$ cat config.mk
export PLATFORM = asap7
export DESIGN_NAME = operand_fwd_unit
export DESIGN_NICKNAME = d
export VERILOG_FILES = /design/src/rtl/fwd_pkg.sv /design/src/rtl/fwd_src_resolve.sv /design/src/rtl/operand_fwd_unit.sv
export SDC_FILE = /design/constraint.sdc
export NUM_CORES = 1
export LEC_CHECK = 0
export BUFFER_PORTS_ARGS = -buffer_cell BUFx2_ASAP7_75t_R
export CAP_MARGIN = 20
export CORE_ASPECT_RATIO = 1.1
export CORE_MARGIN = 2.5
export CORE_UTILIZATION = 57
export CORNER = BC
export CTS_BUF_LIST = BUFx16f_ASAP7_75t_R
export DETAILED_ROUTE_END_ITERATION = 6
export PLACE_DENSITY = 0.88
export SLEW_MARGIN = 0
export SYNTH_ARGS = -nofsm -noshare
export SYNTH_HDL_FRONTEND = slang
export SYNTH_SLANG_ARGS = --single-unit
$ cat constraint.sdc
# times in ps, capacitances in fF
create_clock -name clk -period 730 [get_ports clk]
set_clock_uncertainty 15 [all_clocks]
set_input_delay 109.5 -clock clk [delete_from_list [all_inputs] [get_ports clk]]
set_output_delay 109.5 -clock clk [all_outputs]
set_load 0.5 [all_outputs]
$ cat src/rtl/fwd_pkg.sv
// Purpose: shared types for operand forwarding (tracked slot record, select encoding).
// Latency: declarations only, no timing.
// Backpressure: none.
package fwd_pkg;

  // Widest register address any instance may use; slot rd is stored at this width.
  localparam int REG_AW_MAX = 8;

  // Forward-select code meaning "operand comes from the register file".
  localparam int FWD_SEL_RF = 0;

  // One tracked downstream instruction.
  typedef struct packed {
    logic                  valid;
    logic                  wen;
    logic                  is_load;
    logic [REG_AW_MAX-1:0] rd;
  } slot_t;

  // Slot k is reported on the select output as k+1 (0 is reserved for the regfile).
  function automatic int fwd_sel_of_slot(input int k);
    return k + 1;
  endfunction

endpackage

$ cat src/rtl/fwd_src_resolve.sv
// Purpose: youngest-first match of one source register against the tracked slots.
// Latency: purely combinational.
// Backpressure: raises hazard when the youngest producer's data is not yet valid.
module fwd_src_resolve
  import fwd_pkg::*;
#(
  parameter int DATA_W   = 32,
  parameter int REG_AW   = 5,
  parameter int DEPTH    = 3,
  parameter int LOAD_LAT = 1,
  parameter int SEL_W    = $clog2(DEPTH + 1)
) (
  input  logic [REG_AW-1:0]       rs,
  input  logic [DATA_W-1:0]       rf_data,
  input  slot_t [DEPTH-1:0]       slots,
  input  logic [DEPTH*DATA_W-1:0] stage_data,
  output logic [DATA_W-1:0]       operand,
  output logic [SEL_W-1:0]        sel,
  output logic                    hazard
);

  logic found;

  // Scan from slot0 upward; the first match is the youngest producer and shadows older ones.
  always_comb begin
    operand = rf_data;
    sel     = SEL_W'(FWD_SEL_RF);
    hazard  = 1'b0;
    found   = 1'b0;
    if (rs == '0) begin
      // r0 is hard-wired to zero and never forwarded.
      operand = '0;
    end else begin
      for (int k = 0; k < DEPTH; k++) begin
        if (!found && slots[k].valid && slots[k].wen &&
            slots[k].rd == REG_AW_MAX'(rs)) begin
          found = 1'b1;
          if (!slots[k].is_load || k >= LOAD_LAT) begin
            operand = stage_data[k*DATA_W +: DATA_W];
            sel     = SEL_W'(fwd_sel_of_slot(k));
          end else begin
            hazard = 1'b1;
          end
        end
      end
    end
  end

endmodule

$ cat src/rtl/operand_fwd_unit.sv
// Purpose: tracks in-flight destinations, forwards ID operands, detects load-use hazards.
// Latency: 1 cycle from ID resolution to ex_src/ex_fwd_sel; stall_out is combinational.
// Backpressure: stall_out holds ID/IF and injects a bubble; hold_in freezes all state.
module operand_fwd_unit
  import fwd_pkg::*;
#(
  parameter int DATA_W   = 32,
  parameter int REG_AW   = 5,
  parameter int DEPTH    = 3,
  parameter int NUM_SRC  = 2,
  parameter int LOAD_LAT = 1,
  parameter int SEL_W    = $clog2(DEPTH + 1)
) (
  input  logic                      clk,
  input  logic                      rst,
  input  logic                      hold_in,
  input  logic                      flush_in,
  input  logic                      id_valid,
  input  logic                      id_wen,
  input  logic                      id_is_load,
  input  logic [REG_AW-1:0]         id_rd,
  input  logic [NUM_SRC*REG_AW-1:0] id_rs,
  input  logic [NUM_SRC*DATA_W-1:0] rf_data,
  input  logic [DEPTH*DATA_W-1:0]   stage_data,
  output logic                      stall_out,
  output logic [NUM_SRC*DATA_W-1:0] ex_src,
  output logic [NUM_SRC*SEL_W-1:0]  ex_fwd_sel
);

  // REG_AW must not exceed REG_AW_MAX; rd is zero-extended into the slot record.
  slot_t [DEPTH-1:0]         slots;
  logic [NUM_SRC-1:0]        src_hazard;
  logic [NUM_SRC*DATA_W-1:0] res_src;
  logic [NUM_SRC*SEL_W-1:0]  res_sel;
  logic                      bubble;

  for (genvar s = 0; s < NUM_SRC; s++) begin : g_src
    fwd_src_resolve #(
      .DATA_W   (DATA_W),
      .REG_AW   (REG_AW),
      .DEPTH    (DEPTH),
      .LOAD_LAT (LOAD_LAT),
      .SEL_W    (SEL_W)
    ) u_resolve (
      .rs         (id_rs[s*REG_AW +: REG_AW]),
      .rf_data    (rf_data[s*DATA_W +: DATA_W]),
      .slots      (slots),
      .stage_data (stage_data),
      .operand    (res_src[s*DATA_W +: DATA_W]),
      .sel        (res_sel[s*SEL_W +: SEL_W]),
      .hazard     (src_hazard[s])
    );
  end

  // A killed instruction cannot cause a stall; empty slots (e.g. under reset) never do.
  assign stall_out = id_valid & ~flush_in & (|src_hazard);

  // Flush or stall both send a bubble down the pipe instead of the ID instruction.
  assign bubble = flush_in | stall_out;

  // Destination tracker: shift one slot per unfrozen cycle, oldest slot falls off the end.
  always_ff @(posedge clk or posedge rst) begin
    if (rst) begin
      slots <= '0;
    end else if (!hold_in) begin
      for (int k = DEPTH - 1; k >= 1; k--) begin
        slots[k] <= slots[k-1];
      end
      if (bubble) begin
        slots[0] <= '0;
      end else begin
        slots[0].valid   <= id_valid;
        slots[0].wen     <= id_wen;
        slots[0].is_load <= id_is_load;
        slots[0].rd      <= REG_AW_MAX'(id_rd);
      end
    end
  end

  // ID/EX operand registers: zeroed on bubble, loaded with resolved operands otherwise.
  always_ff @(posedge clk or posedge rst) begin
    if (rst) begin
      ex_src     <= '0;
      ex_fwd_sel <= '0;
    end else if (!hold_in) begin
      if (bubble) begin
        ex_src     <= '0;
        ex_fwd_sel <= '0;
      end else begin
        ex_src     <= res_src;
        ex_fwd_sel <= res_sel;
      end
    end
  end

endmodule

==> impl_metrics.json, run 1 <==
{
  "hp-class": "flip-flop to flip-flop",
  "syn2layout_area_growth_pct": 24.6,
  "required_ps": 606,
  "ant_nets": 0,
  "grt_pass1_vias": 7946,
  "yosysTopAreaCell": "DFFASRHQNx1",
  "firstDrtPassIters": 4,
  "busiest_layer": "M2",
  "fill_cells": 939,
  "startpoint": "id_rs[1]",
  "vias_per_cell": 7.76,
  "finalNetCount": 1210,
  "cts_tree": "built",
  "seqCellArea_um2": 34.1,
  "yosys-top-cells-area": "DFFASRHQNx1 35%, OA22x2 9.6%, AND2x2 6.8%",
  "switchingPower_mw": 0.153,
  "multi_input_area_um2": 54.8,
  "p_leak_nw": 67.4,
  "cp_max_fo": 35,
  "ff2ff_setup_slack_ps": 313,
  "postLayoutCoreUtil_pct": 72.6,
  "critPathTopFamily": "simple AND/OR/NAND/NOR gates",
  "grt_remaining_overflow": 0,
  "relSlewSlack_pct": 31.9,
  "gr-usage-m2_pct": 23.2,
  "internal_power_mw": 0.343,
  "grt_max_degree": 69,
  "grt_pass1_wl_mm": 4.65,
  "wl_per_cell_um": 2.85,
  "htree_levels": 3,
  "finalHoldViolCount": 0,
  "n_antenna_cell": 0,
  "cpMostUsedCell": "BUFx2",
  "fin_crit_ps": 460,
  "cp.depth": 7,
  "rsz0062_at_grt": "no",
  "path_cells": "BUFx2, XNOR2x2, OR5x1, NOR2x2, AOI22x1, NOR2x1, BUFx2",
  "run_status": "finished clean",
  "drt_iter0_markers": 182,
  "synth_ff_type": "DFFASRHQNx1",
  "finalSetupTns_ps": 0,
  "start_util_pct": 58.3,
  "rows": 50,
  "yosysUniqueCellTypes": 38,
  "arrival_ps": 336,
  "clk_latency_ps": 39,
  "sw_frac_of_total_pct": 30.8,
  "postSynthCellCount": 734,
  "synth_warnings": 1,
  "setup_violations": 0,
  "die_w_um": 17.5,
  "maxSlewViolCount": 0,
  "cp_slowest_stage_delay_ps": 106,
  "grtUsagem4_pct": 4.67,
  "dp_hpwl_mm": 2.37,
  "power_frac_comb_pct": 28.5,
  "drive_gt1_share_pct": 50.0,
  "syn-cell-area_um2": 97.3,
  "gp_congestion": 0.577,
  "cts.sinks": 90,
  "p_seq_share_pct": 32.8,
  "wl_m2_um": 953,
  "finalCritPeriodShare_pct": 63.1,
  "crit_slowest_cell": "OR5x1",
  "endpoint_kind": "output port",
  "clockPowerShare_pct": 38.8,
  "worst_pin_slew_ps": 218,
  "synth.top_cell.area_share_pct": 35.1,
  "die_area_um2": 326,
  "finalInstanceArea_um2": 121,
  "cts_buffers": 9,
  "dpl_cell_area_um2": 118,
  "totalWireLength_mm": 3.23,
  "r2r_start": "slots[1]$_DFFE_PP0N_",
  "hold_buffers": 0,
  "cts-root-buf": "BUFx16f",
  "power_density_mw_per_mm2": 4090,
  "clockBufferDepth": 2,
  "synthArstFlopShare_pct": 100,
  "port_buffers": 250,
  "postCtsSetupRepairBufs": 0,
  "syn_area_per_cell_um2": 0.133,
  "critPathKind": "input pin to output port",
  "path_clk_slew_ps": 10,
  "gr-usage-all-layers_pct": 11.6,
  "io_pins": 251,
  "crit_path_start_kind": "input pin",
  "vdd_drop_max_uv": 1560,
  "reg2reg_to": "ex_src[29]$_DFFE_PP0N_",
  "rr_worst_depth": 6,
  "critPathCapture": "stall_out",
  "cap_violations": 0,
  "ys_seq_area_share_pct": 35.1,
  "drc_errors": 0,
  "synth_seq_cells": 90,
  "die_h_um": 18.7,
  "grt.m3_usage_pct": 22.5,
  "core_um2": 167,
  "vias": 8787,
  "wl_m3_mm": 1.46,
  "max_freq_ghz": 2.17,
  "timing.critical_path.buf_inv": 2,
  "cts_resized": 0,
  "wl_m4_um": 504
}
==> per-layer routing <==
metal | share of wire [%] | vias to the layer above
M1 | - | 3098
M2 | 30 | 4640
M3 | 45 | 863
M4 | 16 | 186
M5 | 9.7 | 0
M6 | 0 | 0
M7 | 0 | -
==> worst min-delay path: cells and delay by family, from the launching register on <==
family,cells,cell delay (ps)
buf+inv,1,7
compound gates,1,14
flops,1,37
==> synthesized netlist by cell type (all sizes together), types with 4 or more instances <==
master	count
OR2	35
DFFASRHQN	90
OA22	64
XOR2	14
AO22	41
BUF	60
XNOR2	14
AND2	77
OR3	33
NAND2	12
AO21	67
AOI21	8
OA21	42
AO32	33
OR4	4
NOR2	5
INV	80
AND3	35
==> worst min path at each step <==
stage                      startpoint                     end  slack (ps)  cells after the start
3_3_place_gp    slots[20]$_DFFE_PP0N_   slots[31]$_DFFE_PP0N_          30                      1
3_5_place_dp   ex_src[47]$_DFFE_PP0N_  ex_src[47]$_DFFE_PP0N_          31                      2
2_1_floorplan   slots[20]$_DFFE_PP0N_   slots[31]$_DFFE_PP0N_          28                      1
5_1_grt        ex_src[49]$_DFFE_PP0N_  ex_src[49]$_DFFE_PP0N_          32                      2
4_1_cts         slots[20]$_DFFE_PP0N_   slots[31]$_DFFE_PP0N_          31                      1
6_report       ex_src[56]$_DFFE_PP0N_  ex_src[56]$_DFFE_PP0N_          31                      2
==> kinds of logic (layout without fill, tap and decap cells) <==
kind of cell | after synthesis | in the layout | synth area share (%)
compound gates | 261 | 261 | 31.4
simple gates | 214 | 214 | 20.3
buf+inv | 140 | 349 | 8.54
flops | 90 | 90 | 35.1
xor+xnor | 28 | 28 | 4.67
other cells | 1 | 90 | 0.0450
==> area by class of cell <==
type	instances	share of cell area, %
Inverter	80	2.90
Clock inverter	6	0.277
Tap cell	100	2.41
Timing Repair Buffer	254	15.4
Sequential cell	90	28.1
Clock buffer	9	2.38
Tie cell	90	3.25
Multi-Input combinational cell	503	45.2
==> sequential cells by signal, summed over array words and instances (netlist names) <==
signal,count
slots,22
ex_src,64
ex_fwd_sel,4
==> cell usage in the layout, fill, tap and decap left out, types with 3 or more instances in the layout <==
cell	synthesis	layout
AO32x1	33	33
NOR2x1	4	4
AND4x1	3	3
XNOR2x2	12	12
OR4x1	4	4
INVx1	80	82
OA22x2	64	64
DFFASRHQNx1	90	90
TIEHIx1	1	90
OA21x2	42	42
XOR2x2	12	12
OR5x1	3	3
BUFx16f	0	9
AND2x2	76	76
BUFx2	50	250
AO22x1	41	41
NAND2x1	12	12
AOI21x1	8	8
OR3x1	32	32
AND3x1	34	34
AO21x1	67	67
OR2x2	35	35
==> power groups by stage <==
stage	Sequential (mW)	Clock [mW]	Combinational [mW]
final	0.163	0.192	0.141
after global routing	0.163	0.199	0.147
after detailed placement	0.165	0	0.140
after floorplan	0.162	0	0.0971
after global placement	0.165	0	0.139
after CTS	0.163	0.192	0.141
==> stage by stage <==
step                      setup slack [ps]  instances  total power, mW  hold slack [ps]
after CTS                              271       1132            0.496             30.9
final                                  270       1132            0.496             30.9
after floorplan                        385        823            0.259             27.6
after global routing                   264       1132            0.509             32.3
after global placement                 255       1115            0.303             30.2
after detailed placement               257       1117            0.305             30.8
Power figures use the tool's default switching activity.
==> run 2: changes to the inputs <==
- ABC_AREA: unset -> 1
- CORE_UTILIZATION: 57 -> 50
- PLACE_DENSITY: 0.88 -> 0.8
- clock period: 730 -> 420 ps (I/O delays scaled with it)
==> impl_metrics.json, run 2 <==
{
  "crit_path_start_kind": "flip-flop",
  "cts_resized": 0,
  "cp_max_fo": 33,
  "required_ps": 433,
  "yosys-top-cells-count": "160 x NAND2x1, 137 x NAND3x1, 137 x OAI21x1, 119 x INVx1, 101 x NOR2x1",
  "vias": 9567,
  "cts_tree": "built",
  "cp_slowest_stage_delay_ps": 57,
  "power_density_mw_per_mm2": 6110,
  "clockBufferDepth": 2,
  "ant_nets": 0,
  "largestRegisters": "ex_src (64), slots (22), ex_fwd_sel (4)",
  "yosysMostFrequentCell": "NAND2x1",
  "p_seq_share_pct": 30.7,
  "ys_seq_area_share_pct": 27.8,
  "wl_m2_mm": 1.10,
  "dp_hpwl_mm": 2.68,
  "io_pins": 251,
  "die_w_um": 19.9,
  "cts.sinks": 90,
  "synth_seq_cells": 90,
  "preCtsSetupSlack_ps": 84.7,
  "max_freq_ghz": 3.01,
  "drt_iter0_markers": 90,
  "finalInstanceArea_um2": 149,
  "fin_crit_ps": 333,
  "synthArstFlopShare_pct": 100,
  "yosysTopAreaCell": "DFFASRHQNx1",
  "critPathTopFamily": "simple AND/OR/NAND/NOR gates",
  "hp-class": "input pin to flip-flop",
  "postSynthCellCount": 951,
  "crit_slowest_cell": "DFFASRHQNx1",
  "core_um2": 241,
  "run_status": "finished clean",
  "largest_register": "ex_src",
  "synth_ff_type": "DFFASRHQNx1",
  "synth.top_cell.area_share_pct": 27.8,
  "drive_gt1_share_pct": 26.5,
  "dpl_cell_area_um2": 145,
  "timing.critical_path.buf_inv": 2,
  "rsz0062_at_grt": "no",
  "drc_errors": 0,
  "clockPowerShare_pct": 39.1,
  "gp_congestion": 0.548,
  "setup_violations": 0,
  "switchingPower_mw": 0.329,
  "finalNetCount": 1439,
  "wl_per_cell_um": 2.49,
  "grt_pass1_wl_mm": 5.08,
  "p_leak_nw": 82.2,
  "grt_remaining_overflow": 0,
  "wl_m3_mm": 1.55,
  "worst_pin_slew_ps": 279,
  "grt_pass1_vias": 8922,
  "finalSetupTns_ps": 0,
  "port_buffers": 250,
  "synth_warnings": 1,
  "cap_violations": 0,
  "die_area_um2": 427,
  "arrival_ps": 346,
  "yosys-top-cells-area": "DFFASRHQNx1 28%, NAND3x1 18%, OAI21x1 13%",
  "endpoint_kind": "flip-flop",
  "syn-cell-area_um2": 123,
  "syn_area_per_cell_um2": 0.129,
  "cts_buffers": 9,
  "cts-root-buf": "BUFx16f",
  "vias_per_cell": 6.92,
  "hold_buffers": 0,
  "internal_power_mw": 0.582,
  "largest_register_ff_count": 64,
  "totalWireLength_mm": 3.45,
  "final_common_cell": "BUFx2",
  "rows": 60,
  "wl_m4_um": 463,
  "power_frac_comb_pct": 30.1,
  "path_clk_slew_ps": 13,
  "finalCritPeriodShare_pct": 79.2,
  "start_util_pct": 51.0,
  "vdd_drop_max_uv": 3190,
  "relSlewSlack_pct": 12.9,
  "grt_max_degree": 87,
  "yosysUniqueCellTypes": 27,
  "path_cells": "XOR2x2, AND3x1, NAND2x2, BUFx3, NAND3x1, BUFx3, OAI21x1, NOR2x1, OAI21x1",
  "finalWorstSetupSlack_ps": 87.4,
  "postCtsSetupRepairBufs": 0,
  "syn2layout_area_growth_pct": 21.5,
  "firstDrtPassIters": 4,
  "clk_latency_ps": 40,
  "finalHoldViolCount": 0,
  "final_cell_mix": "250 x BUFx2, 160 x NAND2x1, 137 x NAND3x1, 137 x OAI21x1, 116 x INVx1",
  "fill_cells": 1369,
  "postLayoutCoreUtil_pct": 61.9,
  "maxSlewViolCount": 0,
  "critPathKind": "flip-flop to flip-flop",
  "sw_frac_of_total_pct": 36.1,
  "n_antenna_cell": 0,
  "gr-usage-all-layers_pct": 9.61,
  "die_h_um": 21.4,
  "htree_levels": 3
}
-- run 2: cell count changes in the layout (fill, tap and decap cells not counted), moves of 42 or more --
cell / before / now
NAND2x1: 12 / 160
OAI21x1: 1 / 137
NAND3x1: 2 / 137
NOR2x1: 4 / 100
AND2x2: 76 / 10
OA22x2: 64 / 0
AOI21x1: 8 / 70
AO21x1: 67 / 10
OA21x2: 42 / 0
-- run 2: final cells by class --
class / instances / area (µm²) / area share (%)
clock inverters: 7 / 1.02 / 0.685
inverters: 119 / 5.25 / 3.52
repair buffers: 276 / 20.7 / 13.9
flip-flops and latches: 90 / 34.1 / 22.9
well taps: 120 / 3.50 / 2.35
multi-input cells: 671 / 77.6 / 52.1
tie cells: 90 / 3.94 / 2.64
clock buffers: 9 / 2.89 / 1.94
-- run 2: logic make-up after synthesis --
logic type      count (synthesis)  synth area share (%)
buf+inv                       189                  8.88
flops                          90                  27.8
simple gates                  422                  38.8
other cells                     1                0.0357
xor+xnor                       22                  2.88
compound gates                227                  21.6
-- run 2: tightest hold or removal path, cell delays in order --
cell     delay, ps
BUFx2           11
NAND2x1          8
OAI22x1          6
-- run 2: stage by stage --
step           instances  hold slack (ps)  power [mW]
2_1_floorplan       1040             25.5       0.471
3_3_place_gp        1366             28.5       0.557
3_5_place_dp        1366             28.7       0.560
4_1_cts             1382             19.1       0.916
5_1_grt             1382             21.5       0.938
6_report            1382             21.2       0.911
-- run 2: power by group through the flow --
stage	combinational, mW	clock (mW)	sequential [mW]
3_5_place_dp	0.275	0	0.285
2_1_floorplan	0.191	0	0.280
3_3_place_gp	0.272	0	0.284
6_report	0.274	0.356	0.280
4_1_cts	0.276	0.360	0.281
5_1_grt	0.288	0.368	0.282
-- run 2: metal layers --
| layer | track usage, % | up-vias |
|---|---|---|
| M1 | - | 3573 |
| M2 | 19.2 | 5160 |
| M3 | 18.3 | 660 |
| M4 | 4.05 | 170 |
| M5 | 5.81 | 2 |
| M6 | 0 | 2 |
| M7 | 0 | - |
-- run 2: worst paths after layout --
kind	from	end	slack, ps	cells past startpoint
min	id_rd[3]	slots[3]$_DFFE_PP0N_	21	3
max reg2reg	slots[2]$_DFFE_PP0N_	ex_src[61]$_DFFE_PP0N_	87	9
max	slots[2]$_DFFE_PP0N_	ex_src[61]$_DFFE_PP0N_	87	9
min reg2reg	slots[9]$_DFFE_PP0N_	slots[9]$_DFFE_PP0N_	29	1
min in group asynchronous	rst	ex_src[18]$_DFFE_PP0N_	54	2
max in group asynchronous	rst	slots[23]$_DFFE_PP0N_	241	3
==> run 3: changes to the inputs <==
- clock period: 420 -> 300 ps (I/O delays scaled with it)
==> impl_metrics.json, run 3 (same netlist as run 2, synthesis figures left out) <==
{
  "run_status": "finished clean",
  "cap_violations": 0,
  "clockBufferDepth": 2,
  "dp_hpwl_mm": 2.77,
  "die_area_um2": 427,
  "finalHoldViolCount": 0,
  "arrival_ps": 216,
  "firstDrtPassIters": 4,
  "path_cells": "XOR2x2, NAND3x1, NOR2x2, AND2x2, OAI21x1, INVx1, BUFx2",
  "clk_latency_ps": 41,
  "totalWireLength_mm": 3.51,
  "fin_crit_ps": 276,
  "cp_slowest_stage_delay_ps": 51,
  "ant_nets": 0,
  "p_leak_nw": 85.2,
  "rr_worst_depth": 8,
  "endpoint_kind": "output port",
  "hold_buffers": 0,
  "critPathCapture": "stall_out",
  "cts.sinks": 90,
  "largest_register_ff_count": 64,
  "reg2reg_to": "ex_src[41]$_DFFE_PP0N_",
  "grt_pass1_wl_mm": 5.17,
  "cts_buffers": 9,
  "start_util_pct": 51.0,
  "htree_levels": 3,
  "final_common_cell": "BUFx2",
  "syn2layout_area_growth_pct": 22.9,
  "final_cell_mix": "250 x BUFx2, 160 x NAND2x1, 137 x NAND3x1, 137 x OAI21x1, 118 x INVx1",
  "vias": 9682,
  "rsz0062_at_grt": "no",
  "max_freq_ghz": 3.63,
  "startpoint": "slots[4]$_DFFE_PP0N_",
  "wl_m3_mm": 1.55,
  "drive_gt1_share_pct": 27.3,
  "power_density_mw_per_mm2": 8390,
  "grt_pass1_vias": 8960,
  "cp_max_fo": 8,
  "rows": 60,
  "relSlewSlack_pct": 46.9,
  "maxSlewViolCount": 0,
  "required_ps": 240,
  "multi_input_area_um2": 77.6,
  "largestRegisters": "ex_src (64), slots (22), ex_fwd_sel (4)",
  "hp-class": "input pin to flip-flop",
  "finalNetCount": 1456,
  "fill_cells": 1326,
  "wl_m2_mm": 1.13,
  "finalCritPeriodShare_pct": 91.9,
  "wl_per_cell_um": 2.51,
  "seqCellArea_um2": 34.1,
  "core_um2": 241,
  "grt_max_degree": 78,
  "gp_congestion": 0.551,
  "setup_violations": 0,
  "wl_m4_um": 495,
  "drc_errors": 0,
  "gr-usage-all-layers_pct": 9.77,
  "critPathKind": "flip-flop to output port",
  "cts-root-buf": "BUFx16f",
  "grt_remaining_overflow": 0,
  "vias_per_cell": 6.92,
  "worst_pin_slew_ps": 170,
  "n_antenna_cell": 0,
  "die_w_um": 19.9,
  "port_buffers": 250,
  "io_pins": 251,
  "vdd_drop_max_uv": 4710,
  "cts_tree": "built",
  "crit_path_start_kind": "flip-flop",
  "largest_register": "ex_src",
  "finalPower_mw": 1.26,
  "finalWorstSetupSlack_ps": 24.4,
  "preCtsSetupSlack_ps": 29.8,
  "path_clk_slew_ps": 13,
  "drt_iter0_markers": 124,
  "crit_slowest_cell": "DFFASRHQNx1",
  "finalSetupTns_ps": 0,
  "r2r_start": "slots[4]$_DFFE_PP0N_",
  "die_h_um": 21.4,
  "ff2ff_setup_slack_ps": 25
}
[run 3: power breakdown]
group | leakage, nW | switching, mW | internal (mW)
clock network | 3.21 | 0.199 | 0.281
logic | 72.2 | 0.223 | 0.169
registers | 9.80 | 0.0270 | 0.364
total | 85.2 | 0.449 | 0.815
[run 3: area by class of cell]
cell class                      instances  area share (%)
Clock buffer                            9            1.92
Clock inverter                          7           0.300
Inverter                              119            3.48
Multi-Input combinational cell        671            51.5
Sequential cell                        90            22.6
Tap cell                              120            2.32
Tie cell                               90            2.61
Timing Repair Buffer                  293            15.2
[run 3: stage by stage]
| stage | cell area [µm²] | utilization [%] | hold slack, ps | cells |
|---|---|---|---|---|
| 2_1_floorplan | 126 | - | 25.5 | 1040 |
| 3_3_place_gp | 147 | 61.0 | 26.7 | 1377 |
| 3_5_place_dp | 147 | 61.0 | 28.9 | 1377 |
| 4_1_cts | 151 | 62.6 | 1.45 | 1399 |
| 5_1_grt | 151 | 62.6 | 1.85 | 1399 |
| 6_report | 151 | 62.6 | 2.43 | 1399 |
[run 3: worst max-delay path: cells and delay by family (launching register included)]
kind	cells	cell delay, ps
AND/OR/NAND/NOR	3	61
flip-flops	1	51
buffers and inverters	2	22
AO/OA/AOI/OAI	1	11
XOR/XNOR	1	26
[run 3: worst min path at each step]
stage / from / endpoint / slack [ps] / depth (start not counted)
after floorplan: slots[9]$_DFFE_PP0N_ / slots[9]$_DFFE_PP0N_ / 25 / 1
after global placement: slots[9]$_DFFE_PP0N_ / slots[9]$_DFFE_PP0N_ / 27 / 1
after detailed placement: slots[9]$_DFFE_PP0N_ / slots[9]$_DFFE_PP0N_ / 29 / 1
after CTS: id_rd[4] / slots[4]$_DFFE_PP0N_ / 1 / 3
after global routing: id_rd[4] / slots[4]$_DFFE_PP0N_ / 2 / 3
final: id_rd[4] / slots[4]$_DFFE_PP0N_ / 2 / 3
[run 3: metal layers]
| metal | track usage [%] | up-vias |
|---|---|---|
| M7 | 0 | - |
| M6 | 0 | 2 |
| M5 | 5.52 | 6 |
| M4 | 4.21 | 183 |
| M3 | 18.0 | 727 |
| M2 | 20.4 | 5157 |
| M1 | - | 3607 |
[run 3: what timing repair did]
action | CTS | global route
resized for setup | 0 | 0
setup buffers | 6 | 0
setup endpoints to repair | 1 | 0
